[src/rtl/uart_tx_mmio_if.sv]
// Processor-side bus for the memory-mapped UART transmitter.
// Carries the EX_MEM store/load strobes, the byte address, the store data and
// the combinational load data returned to MEM_WB.
interface uart_tx_mmio_if;
   logic        MemWrite;
   logic        MemRead;
   logic [31:0] Address;
   logic [31:0] WriteData;
   logic [31:0] ReadData;

   // Pipeline side: issues the strobes, consumes ReadData.
   modport master (
      output MemWrite,
      output MemRead,
      output Address,
      output WriteData,
      input  ReadData
   );

   // Peripheral side: decodes the strobes, drives ReadData.
   modport slave (
      input  MemWrite,
      input  MemRead,
      input  Address,
      input  WriteData,
      output ReadData
   );
endinterface

[src/rtl/uart_tx_mmio.sv]
// Memory-mapped UART transmitter (8N1, LSB first, optional even parity).
//   DATA   at BASE_ADDR     : store pushes WriteData[7:0] into the TX FIFO.
//   STATUS at BASE_ADDR + 4 : load returns {par_en, 19'b0, count[7:0], overflow, empty, full, busy};
//                             store clears the sticky overflow flag.
// Build option: define UART_TX_PARITY_EN to insert an even-parity bit between
// the data bits and the stop bit (11-bit frame, STATUS bit 31 reads 1).
//
// Bus strobe semantics: there is no valid/ready pair on this bus. A store or
// load is a single-cycle strobe (MemWrite / MemRead) qualified by an exact
// 32-bit address match; the peripheral never stalls the pipeline. A store is
// acted on at the rising edge where it is high, a load is answered
// combinationally in the same cycle and has no side effects.
module uart_tx_mmio #(
   parameter logic [31:0] BASE_ADDR    = 32'h1001_0100,
   parameter int          CLKS_PER_BIT = 16,
   parameter int          FIFO_DEPTH   = 8
) (
   input  logic           clk,
   input  logic           reset,
   uart_tx_mmio_if.slave  bus,
   output logic           TxD,
   output logic           TxBusy,
   output logic [2:0]     dbg_state
);

   localparam int PW = (FIFO_DEPTH > 1) ? $clog2(FIFO_DEPTH) : 1;
   localparam int CW = PW + 1;
   localparam int TW = (CLKS_PER_BIT > 1) ? $clog2(CLKS_PER_BIT) : 1;

`ifdef UART_TX_PARITY_EN
   localparam logic PAR_FLAG = 1'b1;
`else
   localparam logic PAR_FLAG = 1'b0;
`endif

   // Encoding is fixed so the debug output means the same thing in both builds.
   typedef enum logic [2:0] {
      S_IDLE   = 3'd0,
      S_START  = 3'd1,
      S_DATA   = 3'd2,
      S_PARITY = 3'd3,
      S_STOP   = 3'd4
   } state_e;

   // ---------------------------------------------------------------
   // Address decode and bus strobes
   // ---------------------------------------------------------------
   logic sel_data;
   logic sel_stat;
   logic push_req;
   logic clr_ovf;

   assign sel_data = (bus.Address == BASE_ADDR);
   assign sel_stat = (bus.Address == (BASE_ADDR + 32'd4));
   assign push_req = bus.MemWrite & sel_data;
   assign clr_ovf  = bus.MemWrite & sel_stat;

   // Only the low byte of a DATA store is meaningful.
   logic unused_wdata;
   assign unused_wdata = ^bus.WriteData[31:8];

   // ---------------------------------------------------------------
   // TX FIFO storage and control
   // ---------------------------------------------------------------
   logic [7:0]    mem [FIFO_DEPTH];
   logic [PW-1:0] wr_ptr;
   logic [PW-1:0] rd_ptr;
   logic [CW-1:0] count;
   logic          overflow;
   logic          empty;
   logic          full;
   logic          push;
   logic          pop;
   logic [7:0]    head;

   // ---------------------------------------------------------------
   // Serialiser state
   // ---------------------------------------------------------------
   state_e        state;
   logic [TW-1:0] clk_cnt;
   logic [2:0]    bit_cnt;
   logic [7:0]    shreg;
   logic          txd;
   logic          bit_end;
   logic          busy;
`ifdef UART_TX_PARITY_EN
   logic          par_bit;
`endif

   assign empty   = (count == '0);
   assign full    = (count == CW'(FIFO_DEPTH));
   assign head    = mem[rd_ptr];
   assign bit_end = (clk_cnt == TW'(CLKS_PER_BIT - 1));

   // The serialiser takes the head byte either from IDLE or on the final
   // cycle of a stop bit, so back-to-back frames have no idle gap.
   assign pop  = !empty && ((state == S_IDLE) || ((state == S_STOP) && bit_end));

   // A store into a full FIFO still lands if the head leaves on the same edge.
   assign push = push_req && (!full || pop);

   assign busy = (state != S_IDLE) || !empty;

   // FIFO storage: written on accepted pushes; contents need no reset because
   // count/pointers define which entries are valid.
   always_ff @(posedge clk) begin
      if (push) begin
         mem[wr_ptr] <= bus.WriteData[7:0];
      end
   end

   // FIFO pointers and occupancy; pointers wrap naturally at the power-of-2 depth.
   always_ff @(posedge clk or posedge reset) begin
      if (reset) begin
         wr_ptr <= '0;
         rd_ptr <= '0;
         count  <= '0;
      end else begin
         if (push) begin
            wr_ptr <= wr_ptr + 1'b1;
         end
         if (pop) begin
            rd_ptr <= rd_ptr + 1'b1;
         end
         case ({push, pop})
            2'b10:   count <= count + 1'b1;
            2'b01:   count <= count - 1'b1;
            default: count <= count;
         endcase
      end
   end

   // Sticky overflow: set when a DATA store is dropped, cleared by any STATUS store.
   always_ff @(posedge clk or posedge reset) begin
      if (reset) begin
         overflow <= 1'b0;
      end else if (clr_ovf) begin
         overflow <= 1'b0;
      end else if (push_req && !push) begin
         overflow <= 1'b1;
      end
   end

   // Bit-timing FSM: TxD is registered here alongside the state so every
   // line transition lines up with the state change that causes it.
   always_ff @(posedge clk or posedge reset) begin
      if (reset) begin
         state   <= S_IDLE;
         clk_cnt <= '0;
         bit_cnt <= '0;
         shreg   <= '0;
         txd     <= 1'b1;
`ifdef UART_TX_PARITY_EN
         par_bit <= 1'b0;
`endif
      end else begin
         case (state)
            S_IDLE: begin
               txd     <= 1'b1;
               clk_cnt <= '0;
               bit_cnt <= '0;
               if (pop) begin
                  shreg <= head;
`ifdef UART_TX_PARITY_EN
                  par_bit <= ^head;
`endif
                  txd   <= 1'b0;
                  state <= S_START;
               end
            end

            S_START: begin
               if (bit_end) begin
                  clk_cnt <= '0;
                  txd     <= shreg[0];
                  state   <= S_DATA;
               end else begin
                  clk_cnt <= clk_cnt + 1'b1;
               end
            end

            S_DATA: begin
               if (bit_end) begin
                  clk_cnt <= '0;
                  if (bit_cnt == 3'd7) begin
                     bit_cnt <= '0;
`ifdef UART_TX_PARITY_EN
                     txd   <= par_bit;
                     state <= S_PARITY;
`else
                     txd   <= 1'b1;
                     state <= S_STOP;
`endif
                  end else begin
                     bit_cnt <= bit_cnt + 1'b1;
                     shreg   <= {1'b0, shreg[7:1]};
                     txd     <= shreg[1];
                  end
               end else begin
                  clk_cnt <= clk_cnt + 1'b1;
               end
            end

            S_PARITY: begin
               if (bit_end) begin
                  clk_cnt <= '0;
                  txd     <= 1'b1;
                  state   <= S_STOP;
               end else begin
                  clk_cnt <= clk_cnt + 1'b1;
               end
            end

            S_STOP: begin
               if (bit_end) begin
                  clk_cnt <= '0;
                  if (pop) begin
                     shreg <= head;
`ifdef UART_TX_PARITY_EN
                     par_bit <= ^head;
`endif
                     txd   <= 1'b0;
                     state <= S_START;
                  end else begin
                     txd   <= 1'b1;
                     state <= S_IDLE;
                  end
               end else begin
                  clk_cnt <= clk_cnt + 1'b1;
               end
            end

            default: begin
               clk_cnt <= '0;
               bit_cnt <= '0;
               txd     <= 1'b1;
               state   <= S_IDLE;
            end
         endcase
      end
   end

   // Load data: STATUS flags on a STATUS read, zero for DATA and unmapped reads.
   logic [7:0] cnt8;
   assign cnt8 = 8'(count);

   always_comb begin
      bus.ReadData = 32'h0;
      if (bus.MemRead && sel_stat) begin
         bus.ReadData = {PAR_FLAG, 19'b0, cnt8, overflow, empty, full, busy};
      end else if (bus.MemRead && sel_data) begin
         bus.ReadData = {24'b0, 8'h00};
      end
   end

   assign TxD       = txd;
   assign TxBusy    = busy;
   assign dbg_state = state;

endmodule
[src/flat_wrapper.sv]
// flat-port wrapper written by rule: the top's interface ports become plain ports
module uart_tx_mmio_flat 
#(
   parameter logic [31:0] BASE_ADDR    = 32'h1001_0100,
   parameter int          CLKS_PER_BIT = 16,
   parameter int          FIFO_DEPTH   = 8
)
  (clk, reset, TxD, TxBusy, dbg_state, bus_MemWrite, bus_MemRead, bus_Address, bus_WriteData, bus_ReadData);
  uart_tx_mmio_if bus_i ();
  input  logic clk;
  input  logic reset;
  output logic TxD;
  output logic TxBusy;
  output logic [2:0] dbg_state;
  input wire logic [$bits(bus_i.MemWrite)-1:0] bus_MemWrite;
  input wire logic [$bits(bus_i.MemRead)-1:0] bus_MemRead;
  input wire logic [$bits(bus_i.Address)-1:0] bus_Address;
  input wire logic [$bits(bus_i.WriteData)-1:0] bus_WriteData;
  output wire logic [$bits(bus_i.ReadData)-1:0] bus_ReadData;
  assign bus_i.MemWrite = bus_MemWrite;
  assign bus_i.MemRead = bus_MemRead;
  assign bus_i.Address = bus_Address;
  assign bus_i.WriteData = bus_WriteData;
  assign bus_ReadData = bus_i.ReadData;
  uart_tx_mmio #(.BASE_ADDR(BASE_ADDR), .CLKS_PER_BIT(CLKS_PER_BIT), .FIFO_DEPTH(FIFO_DEPTH)) u_core (.clk(clk), .reset(reset), .bus(bus_i), .TxD(TxD), .TxBusy(TxBusy), .dbg_state(dbg_state));
endmodule
[config.mk]
export PLATFORM = ihp-sg13g2
export DESIGN_NAME = uart_tx_mmio_flat
export DESIGN_NICKNAME = d
export VERILOG_FILES = /design/src/rtl/uart_tx_mmio_if.sv /design/src/rtl/uart_tx_mmio.sv /design/src/flat_wrapper.sv
export SDC_FILE = /design/constraint.sdc
export NUM_CORES = 1
export LEC_CHECK = 0
export BUFFER_PORTS_ARGS = -buffer_cell sg13g2_buf_2
export CAP_MARGIN = 15
export CORE_MARGIN = 24
export CORE_UTILIZATION = 40
export CTS_CLUSTER_DIAMETER = 80
export DETAILED_ROUTE_END_ITERATION = 6
export HOLD_SLACK_MARGIN = 0.12
export SLEW_MARGIN = 15
export SYNTH_ARGS = -nofsm -noshare
export SYNTH_HDL_FRONTEND = slang
export SYNTH_SLANG_ARGS = --single-unit
[constraint.sdc]
create_clock -name clk -period 1.45 [get_ports clk]
set_input_delay 0.2175 -clock clk [delete_from_list [all_inputs] [get_ports clk]]
set_output_delay 0.2175 -clock clk [all_outputs]
set_load 0.005 [all_outputs]
==> run_results.csv, run 1 <==
group,metric,value,unit
global_routing,grt_overflow,0,
synth,synthTopCellsByCount,"dfrbpq_1 (94), mux2_1 (67), buf_1 (43)",
placement,portBuffers,56,
worst_setup_path,critPathRequiredTime,1.23,ns
sta,fin_ws,-0.0156,ns
floorplanning,initial_core_util,0.408,
final_layout,fin_area,0.0109,mm²
sta,skew,0.00738,ns
worst_setup_path,worstSetupStartpoint,"bus_Address[29]",
run_status,violations,"fanout limit, setup timing",
drt,wirelength,16000,µm
final_layout,instances_no_fill,578,
drt,antenna_left,0,
global_routing,grt_pass1_vias,3521,
synth,synth_top_area_frac,0.511,
sta,hold_violations,0,
drt,firstDrtPassIters,4,
final_layout,finalNetCount,646,
synth,synth_area_leaders,"dfrbpq_1 (51%), mux2_1 (13%), mux4_1 (6.8%)",
hold_path,min_from,"bus_WriteData[2]",
floorplanning,dieHeight,198,µm
drt,drt_iter0_drc,105,
run,cap_violations,0,
power_and_ir_drop,ir_drop,15100,µV
synth,synth_cell_type_count,34,
floorplanning,tap_cells,0,
final_layout,utilization,0.492,
clock_tree,clock_latency,0.30,ns
sta,worst_pin_slew,0.311,ns
global_routing,grt_usage,0.0554,
synth,synth_cells,432,
global_routing,grt_max_degree,17,
clock_tree,clkSinkCount,94,
sta,finalCritPeriodShare,1.01,
synth,ys_ff_latch,94,
clock_tree,clock_path_buffers,2,
clock_tree,cts_tree,"built",
placement,postPlaceCellArea,0.0100,mm²
worst_setup_path,rr_startpoint,"u_core.clk_cnt[1]",
sta,fmax,682,MHz
clock_tree,cts_root_buf,"buf_8",
worst_setup_path,end_kind,"primary output",
power_and_ir_drop,powerDensity,552,mW/mm²
synth,syn_avg_cell_area,20.9,µm²
floorplanning,rows,39,
run_status,status,"finished with violations",
hold_path,hold_path_class,"primary input to flip-flop",
synth,ys.flop_type,"dfrbpq_1",
sta,setup_violations,1,
sta,maxSlewHeadroom,0.876,
synth,netlist_area,0.00901,mm²
synth,synth_top_cell_by_area,"dfrbpq_1",
drt,routed_via_density,5.80,
drt,num_vias,3355,
placement,dp_hpwl,12200,µm
clock_tree,htreeDepth,4,
sta,fin_crit,1.47,ns
worst_setup_path,cp-start-kind,"primary input",
placement,place_inst,554,
sta,rsz0062_at_grt,"yes",
sta,hold-worst-slack,0.166,ns
global_routing,grt_pass1_wl,24200,µm
clock_tree,clk_pin_slew,0.03,ns
worst_setup_path,crit_arrival,1.25,ns
worst_setup_path,crit_fanout,8,
synth,ys_seq_area_frac,0.511,
worst_setup_path,crit_type,"primary input to primary output",
placement,gp_congestion,0.541,
floorplanning,die_w,198,µm
placement,dp_slack,-0.0639,ns
clock_tree,numCtsBuffers,17,
final_layout,areaGrowthSynthToFinish,20.6,%
floorplanning,core,0.0221,mm²
floorplanning,fp.dieArea,0.0392,mm²
drt,drc_errors,0,
global_routing,antenna_found_initial,0,
sta,tns,-0.0156,ns
sta,drv_fanout,1,
drt,wl_per_cell,27.8,µm
final_layout,drive_gt1_frac,0.192,
floorplanning,ioPinCount,105,
synth,ys_warn_count,1,
power_and_ir_drop,power,6.00,mW
final_layout,antenna_cells,0,
sta,slew_viol_final,0,
synth,synthMostInstantiatedCell,"dfrbpq_1",
power_and_ir_drop,leakage,768,nW
## kinds of logic (layout without fill, tap and decap cells)
family                 after synthesis  after routing  synth area share
multiplexers                        83             83             0.203
buffers and inverters               74            134            0.0755
XOR/XNOR                            11             11            0.0177
flip-flops                          94             94             0.511
other                                2             88           0.00161
AO/OA/AOI/OAI                       39             39            0.0437
AND/OR/NAND/NOR                    129            129             0.148
## worst max-delay path, cell delays in order
cell and delay [ns]:
buf_2 0.06, nor4_2 0.15, nand4_1 0.15, buf_1 0.13, nor3_2 0.12, and3_2 0.21
nor2b_2 0.12, buf_2 0.08
## final timing paths
| kind | depth (start not counted) | end | slack (ns) |
|---|---|---|---|
| max reg2reg | 8 | u_core.count[0] | 0.12 |
| min | 2 | u_core.mem[0][2] | 0.17 |
| max | 8 | bus_ReadData[1] | -0.02 |
| min reg2reg | 2 | u_core.shreg[0] | 0.28 |
| max in group asynchronous | 3 | u_core.shreg[5] | 0.86 |
| min in group asynchronous | 2 | u_core.overflow | 0.30 |
## cell usage in the layout (no fill, tap or decap), types with 14 or more instances in the layout
cell,Yosys,routed
tiehi,1,64
inv_1,12,14
o21ai_1,21,21
buf_2,10,60
dfrbpq_1,94,94
nand3_1,18,18
buf_16,0,17
nand2_1,27,27
nor4_2,14,14
buf_1,43,29
mux4_1,16,16
tielo,1,24
mux2_1,67,67
## state kept, by name (all words and copies together), names as in the netlist, 3 cells and up
register          flops
u_core.shreg          8
u_core.wr_ptr         3
u_core.mem           64
u_core.count          4
u_core.rd_ptr         3
u_core.clk_cnt        4
u_core.bit_cnt        3
u_core.dbg_state      3
## cell type report
| class | instances | area [µm²] |
|---|---|---|
| Fill cell | 1226 | 11200 |
| Sequential cell | 94 | 4600 |
| Timing Repair Buffer | 103 | 1070 |
| Multi-Input combinational cell | 262 | 3730 |
| Inverter | 12 | 65.3 |
| Clock inverter | 2 | 10.9 |
| Clock buffer | 17 | 749 |
| Tie cell | 88 | 639 |
## per-layer routing
metal / global-route usage / share of wire / vias to the layer above / routed length (µm)
Metal4: 0 / 0.0088 / 0 / 142
Metal1: - / - / 1795 / -
Metal2: 0.150 / 0.60 / 1528 / 9620
Metal3: 0.0797 / 0.39 / 32 / 6280
Metal5: 0 / 0 / - / 0
## timing repair
| item | in CTS | in global routing |
|---|---|---|
| resized for setup | 2 | 6 |
| pin swaps | 1 | 8 |
| endpoints found under the setup margin | 8 | 23 |
| endpoints found under the hold margin | 1 | 0 |
| setup buffers | 0 | 4 |
| hold buffers | 1 | 0 |
## where the power goes
group / internal [mW] / switching (mW)
Clock: 1.65 / 0.758
Sequential: 3.47 / 0.00000000194
Combinational: 0.0433 / 0.0750
Total: 5.17 / 0.833
Power figures use the tool's default switching activity.
==> run 2: changes to the inputs <==
- CORE_ASPECT_RATIO: not set -> 2
==> run 2 against run 1 <==
Effect of this change: the flow finishes with violations (fanout limit); routed wire length is 3.1% higher; first-iteration DRC count rose by 7.6%; via count rose by 1.9%; setup slack improved by 0.048 ns; utilization grew 0.37 points; cell count rose by 0.69%; clock skew decreased by 0.0011 ns; maximum frequency rose by 3.4%; clock power barely moved; critical path type unchanged; largest power group unchanged.
==> run_results.csv, run 2 (same netlist as run 1, synthesis figures left out) <==
group,metric,value,unit
run_status,status,"finished with violations",
run_status,violations,"fanout limit",
final_layout,areaGrowthSynthToFinish,21.4,%
floorplanning,dieHeight,260,µm
sta,skew,0.00627,ns
drt,drt_iter0_drc,113,
worst_setup_path,crit_type,"primary input to primary output",
global_routing,grt_pass1_vias,3673,
clock_tree,clock_path_buffers,2,
final_layout,regMostFlops,"u_core.mem",
final_layout,final_cell_mix,"dfrbpq_1 (93), mux2_1 (67), tiehi (64)",
power_and_ir_drop,power.share.clock,0.404,
worst_setup_path,critPathRequiredTime,1.23,ns
power_and_ir_drop,p_sw_frac,0.140,
worst_setup_path,crit_arrival,1.20,ns
drt,drc_errors,0,
global_routing,grt_max_degree,17,
sta,worst_pin_slew,0.256,ns
global_routing,grt_usage,0.0577,
drt,routed_via_density,5.87,
floorplanning,initial_core_util,0.409,
clock_tree,clk_pin_slew,0.03,ns
sta,hold_violations,0,
worst_setup_path,crit_fanout,8,
drt,antenna_left,0,
drt,metal3_length,6620,µm
sta,finalCritPeriodShare,0.978,
power_and_ir_drop,leakage,766,nW
placement,dp_hpwl,12800,µm
power_and_ir_drop,power,6.01,mW
global_routing,grt_pass1_wl,25700,µm
clock_tree,cts_root_buf,"buf_8",
sta,setup_violations,0,
power_and_ir_drop,ir_drop,11700,µV
drt,metal2_length,9720,µm
sta,drv_fanout,1,
hold_path,hold_path_class,"primary input to flip-flop",
drt,wirelength,16600,µm
drt,num_vias,3419,
final_layout,final_common_cell,"dfrbpq_1",
final_layout,antenna_cells,0,
placement,gp_congestion,0.558,
final_layout,largest_reg_flops,64,
clock_tree,htreeDepth,4,
clock_tree,cts_tree,"built",
run,cap_violations,0,
drt,metal4_length,214,µm
sta,rsz0062_at_grt,"yes",
drt,firstDrtPassIters,4,
floorplanning,fp.dieArea,0.0401,mm²
worst_setup_path,end_kind,"primary output",
worst_setup_path,cp-start-kind,"primary input",
power_and_ir_drop,p_seq_frac,0.577,
floorplanning,tap_cells,0,
floorplanning,rows,55,
sta,slew_viol_final,0,
clock_tree,numCtsBuffers,17,
final_layout,drive_gt1_frac,0.199,
power_and_ir_drop,powerDensity,549,mW/mm²
final_layout,reg_top3,"u_core.mem (64), u_core.shreg (8)",
final_layout,fillerInstances,1223,
final_layout,finalNetCount,650,
floorplanning,die_w,154,µm
global_routing,antenna_found_initial,0,
floorplanning,core,0.0221,mm²
sta,fin_crit,1.42,ns
sta,maxSlewHeadroom,0.898,
clock_tree,clock_latency,0.30,ns
sta,fmax,706,MHz
final_layout,utilization,0.496,
power_and_ir_drop,p_comb_frac,0.019,
sta,tns,0,ns
placement,portBuffers,56,
global_routing,grt_overflow,0,
floorplanning,ioPinCount,105,
power_and_ir_drop,p_sw,0.843,mW
drt,wl_per_cell,28.4,µm
power_and_ir_drop,internal_power,5.16,mW
clock_tree,clkSinkCount,94,
## run 2: cell count changes in the layout (fill, tap and decap cells not counted), sizes merged
cell	before	now
buf	119	123
## run 2: worst paths after layout
path | endpoint | slack, ns | depth (start not counted) | from
min | u_core.mem[0][1] | 0.17 | 2 | bus_WriteData[1]
min in group asynchronous | u_core.TxD | 0.29 | 2 | reset
max in group asynchronous | u_core.count[1] | 0.84 | 3 | reset
max reg2reg | u_core.mem[1][2] | 0.13 | 8 | u_core.clk_cnt[3]
max | bus_ReadData[1] | 0.03 | 8 | bus_Address[29]
min reg2reg | u_core.shreg[0] | 0.28 | 2 | u_core.shreg[0]
## run 2: area by class of cell
type	instances	area (µm²)	share of cell area
Clock inverter	2	10.9	0.000995
Clock buffer	17	749	0.0685
Multi-Input combinational cell	262	3720	0.340
Tie cell	88	639	0.0584
Inverter	12	65.3	0.00597
Timing Repair Buffer	107	1140	0.105
Sequential cell	94	4610	0.421
## run 2: repair_timing
action                                  in CTS  in global routing
endpoints found under the setup margin      10                 84
hold endpoints to repair                     1                  0
gates resized for setup                      2                  9
setup buffers                                0                  6
hold buffers                                 1                  0
pin swaps                                    3                  7
## run 2: per-layer routing
metal,track usage,share of wire,vias up
Metal1,-,-,1800
Metal2,0.160,0.59,1570
Metal3,0.0792,0.40,49
Metal4,0,0.013,0
Metal5,0,0,-
## run 2: worst max-delay path, cell delays in order
cell,delay (ns)
buf_2,0.06
nor4_2,0.13
nand4_1,0.15
buf_2,0.13
nor3_2,0.10
and3_2,0.21
nor2b_1,0.12
buf_2,0.09
## run 2: power by group through the flow
| stage | Clock, mW | Combinational (mW) | Sequential, mW |
|---|---|---|---|
| detailed placement | 0 | 0.100 | 3.50 |
| CTS | 2.46 | 0.102 | 3.47 |
| global placement | 0 | 0.0971 | 3.50 |
| floorplan | 0 | 0.0626 | 3.50 |
| finish | 2.43 | 0.113 | 3.47 |
| global route | 2.56 | 0.129 | 3.47 |
## run 2: per-stage QoR
step                hold WS, ns  setup slack, ns  instance area, µm²  cells
floorplan                 0.260           0.0128                9640    518
global placement          0.272          -0.0476               10100    556
detailed placement        0.277          -0.0859               10100    556
CTS                       0.142          0.00582               10800    576
global route              0.145           -0.103               10900    582
finish                    0.171           0.0326               10900    582
==> run 3: changes to the inputs <==
- ABC_AREA: not set -> 0
- CORE_UTILIZATION: 40 -> 30
- MAX_ROUTING_LAYER: not set -> Metal4
==> run 3 against run 2 <==
Effect of this change: the run still ends with fanout limit unresolved; sequential share of layout area is 0.11 points lower; clock power about the same; cell count up 0.52%; routed wire length is 3.1% higher; via count is 0.61% higher; register-to-register slack barely moved; setup slack better by 0.0086 ns; critical path depth unchanged; critical path type unchanged; critical endpoint unchanged; largest power group unchanged; highest routed layer unchanged.
==> run_results.csv, run 3 (same netlist as run 1, synthesis figures left out) <==
group,metric,value,unit
placement,portBuffers,56,
drt,routed_via_density,5.88,
clock_tree,clk_pin_slew,0.03,ns
floorplanning,fp.dieArea,0.0500,mm²
clock_tree,cts_root_buf,"buf_8",
global_routing,antenna_found_initial,0,
clock_tree,clock_path_buffers,2,
worst_setup_path,end_kind,"primary output",
power_and_ir_drop,p_sw_frac,0.138,
final_layout,final_cell_mix,"dfrbpq_1 (94), mux2_1 (67), buf_2 (65)",
final_layout,finalNetCount,653,
hold_path,hold_path_class,"primary input to flip-flop",
power_and_ir_drop,p_comb_frac,0.019,
power_and_ir_drop,power.share.clock,0.402,
worst_setup_path,cpMaxStageDelayCell,"and3_2",
final_layout,utilization,0.370,
drt,metal2_length,10700,µm
power_and_ir_drop,leakage,1230,nW
global_routing,grt_max_degree,17,
sta,drv_fanout,1,
global_routing,grt_overflow,0,
clock_tree,cts_tree,"built",
drt,antenna_left,0,
drt,wl_per_cell,29.2,µm
floorplanning,initial_core_util,0.304,
power_and_ir_drop,ir_drop,10700,µV
worst_setup_path,crit_buf_inv,3,
worst_setup_path,path_delay_family,"simple AND/OR/NAND/NOR gates",
placement,dp_hpwl,13600,µm
sta,fin_crit,1.41,ns
drt,drt_iter0_drc,158,
final_layout,antenna_cells,0,
floorplanning,ioPinCount,105,
worst_setup_path,cp_common_cell,"buf_2",
final_layout,regMostFlops,"u_core.mem",
drt,wirelength,17100,µm
final_layout,areaGrowthSynthToFinish,21.7,%
run,cap_violations,0,
drt,metal3_length,5880,µm
sta,worst_pin_slew,0.299,ns
final_layout,largest_reg_flops,64,
sta,rsz0062_at_grt,"yes",
drt,drc_errors,0,
global_routing,grt_pass1_vias,3501,
worst_setup_path,crit_type,"primary input to primary output",
worst_setup_path,worstPathCellList,"buf_16, nor4_2, nand4_1, buf_2, nor3_2, and3_2, nor2b_2, buf_2",
worst_setup_path,crit_fanout,8,
placement,gp_congestion,0.652,
sta,hold-worst-slack,0.170,ns
sta,slew_viol_final,0,
clock_tree,clock_latency,0.30,ns
clock_tree,htreeDepth,4,
power_and_ir_drop,p_sw,0.829,mW
floorplanning,die_w,171,µm
floorplanning,dieHeight,293,µm
final_layout,final_common_cell,"dfrbpq_1",
global_routing,grt_pass1_wl,25600,µm
power_and_ir_drop,p_seq_frac,0.579,
power_and_ir_drop,powerDensity,547,mW/mm²
drt,metal4_length,494,µm
power_and_ir_drop,power,6.00,mW
worst_setup_path,crit_arrival,1.19,ns
run_status,violations,"fanout limit",
sta,skew,0.00831,ns
worst_setup_path,cp-start-kind,"primary input",
final_layout,reg_top3,"u_core.mem (64), u_core.shreg (8)",
global_routing,grt_usage,0.0641,
worst_setup_path,slowest_delay,0.20,ns
sta,maxSlewHeadroom,0.881,
run_status,status,"finished with violations",
clock_tree,numCtsBuffers,17,
final_layout,drive_gt1_frac,0.207,
sta,finalCritPeriodShare,0.972,
drt,firstDrtPassIters,4,
sta,setup_violations,0,
floorplanning,tap_cells,0,
drt,num_vias,3440,
floorplanning,core,0.0296,mm²
final_layout,fillerInstances,1847,
sta,hold_violations,0,
worst_setup_path,critPathRequiredTime,1.23,ns
clock_tree,clkSinkCount,94,
floorplanning,rows,64,
power_and_ir_drop,internal_power,5.17,mW
sta,fmax,710,MHz
run 3: changes by cell type in the layout (fill, tap and decap cells not counted), moves of 2 or more:
| cell | delta |
|---|---|
| buf_1 | +2 |
| nor2_2 | +2 |
| buf_2 | +3 |
| nor2_1 | -2 |
run 3: worst paths after layout:
path | startpoint | to | slack [ns] | depth (start not counted)
max | bus_Address[3] | bus_ReadData[1] | 0.04 | 8
min | bus_WriteData[2] | u_core.mem[3][2] | 0.17 | 2
max reg2reg | u_core.clk_cnt[3] | u_core.mem[5][0] | 0.12 | 8
max in group asynchronous | reset | u_core.dbg_state[2] | 0.94 | 3
min in group asynchronous | reset | u_core.shreg[1] | 0.44 | 3
min reg2reg | u_core.shreg[0] | u_core.shreg[0] | 0.28 | 2
run 3: layout make-up:
type	count	area [µm²]	area share
repair buffers	110	1150	0.105
inverters	12	65.3	0.00596
multi-input cells	262	3750	0.342
tie cells	88	639	0.0582
clock buffers	17	749	0.0683
clock inverters	2	10.9	0.000993
flip-flops and latches	94	4600	0.420
run 3: per-layer routing:
layer	track usage	part of all wire	up-vias
Metal4	0	0.029	0
Metal1	-	-	1813
Metal3	0.0561	0.34	69
Metal5	-	0	-
Metal2	0.138	0.63	1558
run 3: power by group through the flow:
stage                     clock [mW]  sequential [mW]  combinational, mW
after floorplan                    0             3.50             0.0626
after global placement             0             3.50             0.0956
after detailed placement           0             3.50             0.0996
after CTS                       2.46             3.47              0.102
after global routing            2.54             3.47              0.131
final                           2.41             3.47              0.116
run 3: per-stage QoR:
stage                     std cells  cell area, µm²  TNS, ns  setup slack (ns)
after floorplan                 518            9640        0            0.0128
after global placement          557           10000    -4.12           -0.0724
after detailed placement        557           10000    -6.53            -0.126
after CTS                       579           10800        0           0.00346
after global routing            585           11000   -0.324           -0.0632
final                           585           11000        0            0.0412
run 3: repair_timing:
item | in CTS | in global routing
setup endpoints to repair | 8 | 78
pin swaps | 4 | 11
hold endpoints to repair | 1 | 0
resized for setup | 3 | 13
setup buffers | 2 | 6
hold buffers | 1 | 0
